### config.mk
export PLATFORM = ihp-sg13g2
export DESIGN_NAME = mcu_window_sequencer_flat
export DESIGN_NICKNAME = d
export VERILOG_FILES = /design/src/rtl/mcu_window_sequencer_if.sv /design/src/rtl/mcu_window_sequencer.sv /design/src/flat_wrapper.sv
export SDC_FILE = /design/constraint.sdc
export NUM_CORES = 1
export LEC_CHECK = 0
export ABC_AREA = 1
export CAP_MARGIN = 30
export CORE_MARGIN = 20
export CORE_UTILIZATION = 55
export DETAILED_ROUTE_END_ITERATION = 7
export DONT_BUFFER_PORTS = 1
export GPL_ROUTABILITY_DRIVEN = 0
export PLACE_DENSITY = 0.71
export SKIP_CTS_REPAIR_TIMING = 1
export SLEW_MARGIN = 20
export SYNTH_ARGS = -nofsm -noshare
export SYNTH_HDL_FRONTEND = slang
export SYNTH_HIERARCHICAL = 1
export SYNTH_SLANG_ARGS = --single-unit
### constraint.sdc
create_clock -name i_clock -period 2.7 [get_ports i_clock]
set_input_delay 0.27 -clock i_clock [delete_from_list [all_inputs] [get_ports i_clock]]
set_output_delay 0.27 -clock i_clock [all_outputs]
set_load 0.005 [all_outputs]
### src/rtl/mcu_window_sequencer_if.sv
// Row-in / column-out / result-out bus of the MCU window sequencer.
// slave is the sequencer's view, master the row memory / conv array / sink view.
interface mcu_window_sequencer_if #(
   parameter int N           = 4,
   parameter int K           = 3,
   parameter int BITS_IMAGEN = 8,
   parameter int BITS_DATA   = 13
);
   localparam int COL_W = (K > 1) ? $clog2(K) : 1;

   logic                              i_clear;
   logic [(N+K-1)*BITS_IMAGEN-1:0]    i_row;
   logic                              i_row_valid;
   logic                              o_row_ready;
   logic [K*N*BITS_IMAGEN-1:0]        o_DataConv;
   logic                              o_conv_valid;
   logic [COL_W-1:0]                  o_conv_col;
   logic [N*BITS_DATA-1:0]            i_DataConv;
   logic                              i_conv_done;
   logic [BITS_DATA-1:0]              o_Data;
   logic                              o_valid;
   logic                              i_ready;

   modport slave (
      input  i_clear, i_row, i_row_valid, i_DataConv, i_conv_done, i_ready,
      output o_row_ready, o_DataConv, o_conv_valid, o_conv_col, o_Data, o_valid
   );

   modport master (
      output i_clear, i_row, i_row_valid, i_DataConv, i_conv_done, i_ready,
      input  o_row_ready, o_DataConv, o_conv_valid, o_conv_col, o_Data, o_valid
   );
endinterface

### src/rtl/mcu_window_sequencer.sv
// Sliding K-row window feeding N conv units one column per cycle, then
// serialising the N results onto a valid/ready stream.
module mcu_wseq_lane #(
   parameter int J     = 0,
   parameter int K     = 3,
   parameter int NPIX  = 6,
   parameter int BI    = 8,
   parameter int COL_W = 2
) (
   input  logic [K-1:0][NPIX*BI-1:0] i_rows,
   input  logic [COL_W-1:0]          i_col,
   input  logic                      i_en,
   output logic [K-1:0][BI-1:0]      o_col
);
   always_comb begin
      o_col = '0;
      if (i_en) begin
         for (int r = 0; r < K; r++)
            o_col[r] = i_rows[r][(J + int'(i_col))*BI +: BI];
      end
   end
endmodule

module mcu_window_sequencer #(
   parameter int N           = 4,
   parameter int K           = 3,
   parameter int BITS_IMAGEN = 8,
   parameter int BITS_DATA   = 13
) (
   input  logic                  i_clock,
   input  logic                  i_reset,
   mcu_window_sequencer_if.slave bus
);
   localparam int NPIX  = N + K - 1;
   localparam int COL_W = (K > 1) ? $clog2(K) : 1;
   localparam int IDX_W = (N > 1) ? $clog2(N) : 1;
   localparam int CNT_W = $clog2(K + 1);

   typedef enum logic [2:0] {S_FILL, S_CONV, S_WAIT, S_DRAIN, S_ACCEPT} state_t;

   state_t                                r_state, w_next;
   logic [K-1:0][NPIX*BITS_IMAGEN-1:0]    r_rows;
   logic [CNT_W-1:0]                      r_cnt;
   logic [COL_W-1:0]                      r_col;
   logic [IDX_W-1:0]                      r_idx;
   logic [N-1:0][BITS_DATA-1:0]           r_res;
   logic                                  w_accept;
   logic                                  w_conv;
   logic                                  w_last_col;
   logic                                  w_last_idx;
   logic [N-1:0][K-1:0][BITS_IMAGEN-1:0]  w_cols;

   assign w_conv      = (r_state == S_CONV);
   assign w_last_col  = (r_col == COL_W'(K-1));
   assign w_last_idx  = (r_idx == IDX_W'(N-1));
   assign bus.o_row_ready  = ((r_state == S_FILL) || (r_state == S_ACCEPT)) && !bus.i_clear;
   assign w_accept         = bus.o_row_ready && bus.i_row_valid;
   assign bus.o_conv_valid = w_conv;
   assign bus.o_conv_col   = r_col;
   assign bus.o_valid      = (r_state == S_DRAIN);
   assign bus.o_Data       = (r_state == S_DRAIN) ? r_res[r_idx] : '0;
   assign bus.o_DataConv   = w_cols;

   always_ff @(posedge i_clock or negedge i_reset) begin
      if (!i_reset) r_state <= S_FILL;
      else          r_state <= w_next;
   end

   always_comb begin
      w_next = r_state;
      case (r_state)
         S_FILL:   if (w_accept && (r_cnt == CNT_W'(K-1))) w_next = S_CONV;
         S_CONV:   if (w_last_col) w_next = S_WAIT;
         S_WAIT:   if (bus.i_conv_done) w_next = S_DRAIN;
         S_DRAIN:  if (bus.i_ready && w_last_idx) w_next = S_ACCEPT;
         S_ACCEPT: if (w_accept) w_next = S_CONV;
         default:  w_next = S_FILL;
      endcase
      if (bus.i_clear) w_next = S_FILL;
   end

   // Row contents survive i_clear; only the count restarts, so stale rows are never used.
   always_ff @(posedge i_clock or negedge i_reset) begin
      if (!i_reset) begin
         r_rows <= '0;
         r_cnt  <= '0;
         r_col  <= '0;
         r_idx  <= '0;
         r_res  <= '0;
      end else if (bus.i_clear) begin
         r_cnt <= '0;
         r_col <= '0;
         r_idx <= '0;
      end else begin
         if (w_accept) begin
            for (int r = 0; r < K-1; r++) r_rows[r] <= r_rows[r+1];
            r_rows[K-1] <= bus.i_row;
            if (r_cnt != CNT_W'(K)) r_cnt <= r_cnt + 1'b1;
         end
         if (w_conv) r_col <= w_last_col ? '0 : r_col + 1'b1;
         if ((r_state == S_WAIT) && bus.i_conv_done) r_res <= bus.i_DataConv;
         if ((r_state == S_DRAIN) && bus.i_ready) r_idx <= w_last_idx ? '0 : r_idx + 1'b1;
      end
   end

   for (genvar j = 0; j < N; j++) begin : g_lane
      mcu_wseq_lane #(
         .J(j), .K(K), .NPIX(NPIX), .BI(BITS_IMAGEN), .COL_W(COL_W)
      ) u_lane (
         .i_rows (r_rows),
         .i_col  (r_col),
         .i_en   (w_conv),
         .o_col  (w_cols[j])
      );
   end
endmodule

### src/flat_wrapper.sv
// flat-port wrapper written by rule: the top's interface ports become plain ports
module mcu_window_sequencer_flat 
#(
   parameter int N           = 4,
   parameter int K           = 3,
   parameter int BITS_IMAGEN = 8,
   parameter int BITS_DATA   = 13
)
  (i_clock, i_reset, bus_i_clear, bus_i_row, bus_i_row_valid, bus_i_DataConv, bus_i_conv_done, bus_i_ready, bus_o_row_ready, bus_o_DataConv, bus_o_conv_valid, bus_o_conv_col, bus_o_Data, bus_o_valid);
  mcu_window_sequencer_if #(.N(N), .K(K), .BITS_IMAGEN(BITS_IMAGEN), .BITS_DATA(BITS_DATA)) bus_i ();
  input  logic i_clock;
  input  logic i_reset;
  input wire logic [$bits(bus_i.i_clear)-1:0] bus_i_clear;
  input wire logic [$bits(bus_i.i_row)-1:0] bus_i_row;
  input wire logic [$bits(bus_i.i_row_valid)-1:0] bus_i_row_valid;
  input wire logic [$bits(bus_i.i_DataConv)-1:0] bus_i_DataConv;
  input wire logic [$bits(bus_i.i_conv_done)-1:0] bus_i_conv_done;
  input wire logic [$bits(bus_i.i_ready)-1:0] bus_i_ready;
  output wire logic [$bits(bus_i.o_row_ready)-1:0] bus_o_row_ready;
  output wire logic [$bits(bus_i.o_DataConv)-1:0] bus_o_DataConv;
  output wire logic [$bits(bus_i.o_conv_valid)-1:0] bus_o_conv_valid;
  output wire logic [$bits(bus_i.o_conv_col)-1:0] bus_o_conv_col;
  output wire logic [$bits(bus_i.o_Data)-1:0] bus_o_Data;
  output wire logic [$bits(bus_i.o_valid)-1:0] bus_o_valid;
  assign bus_i.i_clear = bus_i_clear;
  assign bus_i.i_row = bus_i_row;
  assign bus_i.i_row_valid = bus_i_row_valid;
  assign bus_i.i_DataConv = bus_i_DataConv;
  assign bus_i.i_conv_done = bus_i_conv_done;
  assign bus_i.i_ready = bus_i_ready;
  assign bus_o_row_ready = bus_i.o_row_ready;
  assign bus_o_DataConv = bus_i.o_DataConv;
  assign bus_o_conv_valid = bus_i.o_conv_valid;
  assign bus_o_conv_col = bus_i.o_conv_col;
  assign bus_o_Data = bus_i.o_Data;
  assign bus_o_valid = bus_i.o_valid;
  mcu_window_sequencer #(.N(N), .K(K), .BITS_IMAGEN(BITS_IMAGEN), .BITS_DATA(BITS_DATA)) u_core (.i_clock(i_clock), .i_reset(i_reset), .bus(bus_i));
endmodule
==> summary.md <==
| Metric | Value |
|---|---|
| Status | completed |
| Unrepaired setup endpoints after global routing | false |
| Tap cells | 0 |
| Core area | 0.0438 mm^2 |
| Wire per inst | 30.9 um |
| Max-slew violation count | 0 |
| Die H | 251 um |
| Drc violations | 0 |
| Worst Reg2Reg Path Length in Cells | 9 |
| Synthesized instance count | 1615 |
| Post-DP HPWL | 42300 um |
| Final setup margin | 0.624 ns |
| Pins over their fanout limit | 0 |
| Register area share after synthesis | 0.409 |
| Yosys top cell by area | dfrbpq_1 |
| DR vias/cell | 6.12 |
| Slowest stage cell, crit path | dfrbpq_1 |
| Num CTS Buffers | 31 |
| Antenna diodes | 0 |
| CTS Root Cell | buf_8 |
| Longest Clk Path Bufs | 3 |
| Register area | 0.0100 mm^2 |
| Pre-CTS setup slack | 0.931 ns |
| CP required | 2.43 ns |
| Peak supply drop | 24900 uV |
| Most common cell after layout, fill and taps aside | nand2_1 |
| Syn-to-layout area delta | 0.961% |
| Final nets | 1797 |
| CP Buf/Inv Count | 5 |
| Leakage dissipation | 1340 nW |
| Row cnt | 55 |
| Die area | 0.0631 mm^2 |
| H-tree levels | 2 |
| Number of buffers added on ports | 0 |
| Post-route insts no fill | 1692 |
| Count of state elements after synthesis | 205 |
| CP peak stage delay | 0.26 ns |
| Crit Path Class | flop to primary output |
| Largest delay contributor family on the critical path | buffers and inverters |
| Period Utilization, post-route | 0.769 |
| Crit path max fanout | 8 |
| Initial antenna violation count | 0 |
| Placed cell count | 1657 |
| Library cells used by synthesis | 27 |
| Worst hold slack | 0.0858 ns |
| Max_slew headroom | 0.844 |
| Yosys synthesis warning count | 8 |
| Syn Std Cell Area | 0.0245 mm^2 |
| Fin. Hold Viols | 0 |
| FILL cells | 2395 |
| Final core utilization | 0.566 |
| Multi-input logic area | 0.0111 mm^2 |
| Critical path, cell by cell | buf_2 > buf_2 > buf_1 > buf_1 > buf_1 > nor3_1 > nor2_1 > a21oi_1 |
| GRT Total Usage | 0.108 |
| Setup Skew | 0.00667 ns |
| Horiz. Die Dim | 251 um |
| Largest net degree at the start of global routing | 206 |
| Clock-pin slew on the worst setup and hold paths | 0.03 ns |
| Critical Path Stages | 8 |
| Global-route wire length before repair | 77400 um |
| Fin Setup TNS | 0 ns |
| Vias | 10400 |
| DRT Pass-1 Iters | 4 |
| Synth top area cells | dfrbpq_1 41%, nand2_1 8.4%, mux2_1 7.5%, buf_16 4.6%, inv_1 3.9% |
| Initial Util | 0.560 |
| Worst hold-check path type | primary input to flop |
| Syn nets | 1721 |
| Worst setup SP type | flop |
| Worst-Skew Late Latency | 0.30 ns |
| Final WL | 52400 um |
| IO Count | 220 |
| Avg Cell Area, Syn | 15.2 um^2 |
| Overflow after GRT | 0 |
| Pwr dens | 583 mW/mm^2 |
| CTS sink cnt | 205 |
| Most Frequent Cell on Critical Path | buf_1 |
| Minimum clock period | 2.08 ns |
| Final setup viols | 0 |
| Worst slew pin tran | 0.391 ns |
| Worst Path Arrival | 1.81 ns |
| Share of layout cells above drive strength 1 | 0.162 |
| CTS tree | built |
| Fmax | 482 MHz |
| Most frequent cells in the layout | 283 x nand2_1, 205 x dfrbpq_1, 177 x inv_1, 139 x buf_1, 125 x nor2_1 |
| Area share of the largest cell type after synthesis | 0.409 |
| Max Cap Viol | 0 |
| Hold depth | 2 |
| Number of global-route vias before repair | 10300 |
| DRT iter0 DRCs | 552 |
| CP endpoint kind | primary output |
| Final antenna-violating net count | 0 |
power breakdown:
| part | switching [mW] | total, mW | internal [mW] |
|---|---|---|---|
| Combinational | 2.75 | 4.77 | 2.01 |
| Sequential | 1.06 | 7.13 | 6.07 |
| Clock | 0.887 | 2.55 | 1.66 |
| Total | 4.70 | 14.4 | 9.74 |
sequential cells by signal, summed over array words and instances, names as in the netlist:
register	flops
u_core/r_idx	2
u_core/r_rows	144
u_core/bus.o_conv_col	2
u_core/r_state	3
u_core/r_res	52
u_core/r_cnt	2
cells in the mapped netlist:
master,n
nand2_1,283
dfrbpq_1,205
inv_1,177
nor2_1,125
nand3_1,104
mux2_1,102
nand2_2,88
a21oi_1,74
o21ai_1,67
nor2b_1,54
nand2b_1,53
nor2_2,48
a21oi_2,44
nor2b_2,44
buf_4,29
buf_16,25
buf_2,19
buf_8,19
nor3_1,19
a221oi_1,13
buf_1,11
inv_16,4
inv_2,3
inv_8,2
a21o_1,1
nand4_1,1
nor3_2,1
kinds of logic after synthesis:
kind of cell	share of synthesized area
AOI/OAI and AO/OA	0.0864
and+or+nand+nor	0.290
buffers and inverters	0.139
DFF	0.409
muxes	0.0754
worst reg2reg max path, stage delays in order, from the launching register on:
cell	delay [ns]
dfrbpq_1	0.25
inv_1	0.05
nor2_1	0.10
nand2_2	0.08
inv_1	0.06
nand2_2	0.12
buf_1	0.20
buf_1	0.22
buf_1	0.23
mux2_1	0.18
layer usage:
metal / share of wire / track usage / wire length (um)
Metal2: 0.51 / 0.262 / 26600
Metal3: 0.46 / 0.176 / 23900
Metal4: 0.037 / 0.00250 / 1920
Metal5: 0 / 0 / 0
path summary, 6_finish.rpt:
check | endpoint | startpoint | slack [ns]
worst max-delay path | bus_o_DataConv[27] | u_core/bus.o_conv_col[1]$_DFFE_PN0P_ | 0.62
worst min-delay path | u_core/r_rows[142]$_DFFE_PN0P_ | bus_i_row[46] | 0.09
worst max register to register | u_core/r_res[16]$_DFFE_PN0P_ | u_core/r_state[1]$_DFFE_PN0P_ | 1.09
worst min register to register | u_core/r_rows[1]$_DFFE_PN0P_ | u_core/r_rows[1]$_DFFE_PN0P_ | 0.30
max in group asynchronous | u_core/r_res[29]$_DFFE_PN0P_ | i_reset | 2.37
min in group asynchronous | u_core/r_rows[4]$_DFFE_PN0P_ | i_reset | 0.11
stage by stage:
stage / total power, mW / instance area [um^2]
floorplan: 11.1 / 24500
global placement: 11.8 / 23300
detailed placement: 11.9 / 23300
CTS: 14.5 / 24800
global route: 15.3 / 24800
finish: 14.4 / 24800
final cells by class:
type | count | area share
clock buffer | 34 | 0.0570
sequential | 205 | 0.405
inverter | 186 | 0.0468
timing repair buffer | 146 | 0.0436
multi-input combinational | 1121 | 0.447
No activity file was read; power rests on OpenSTA's default activity.
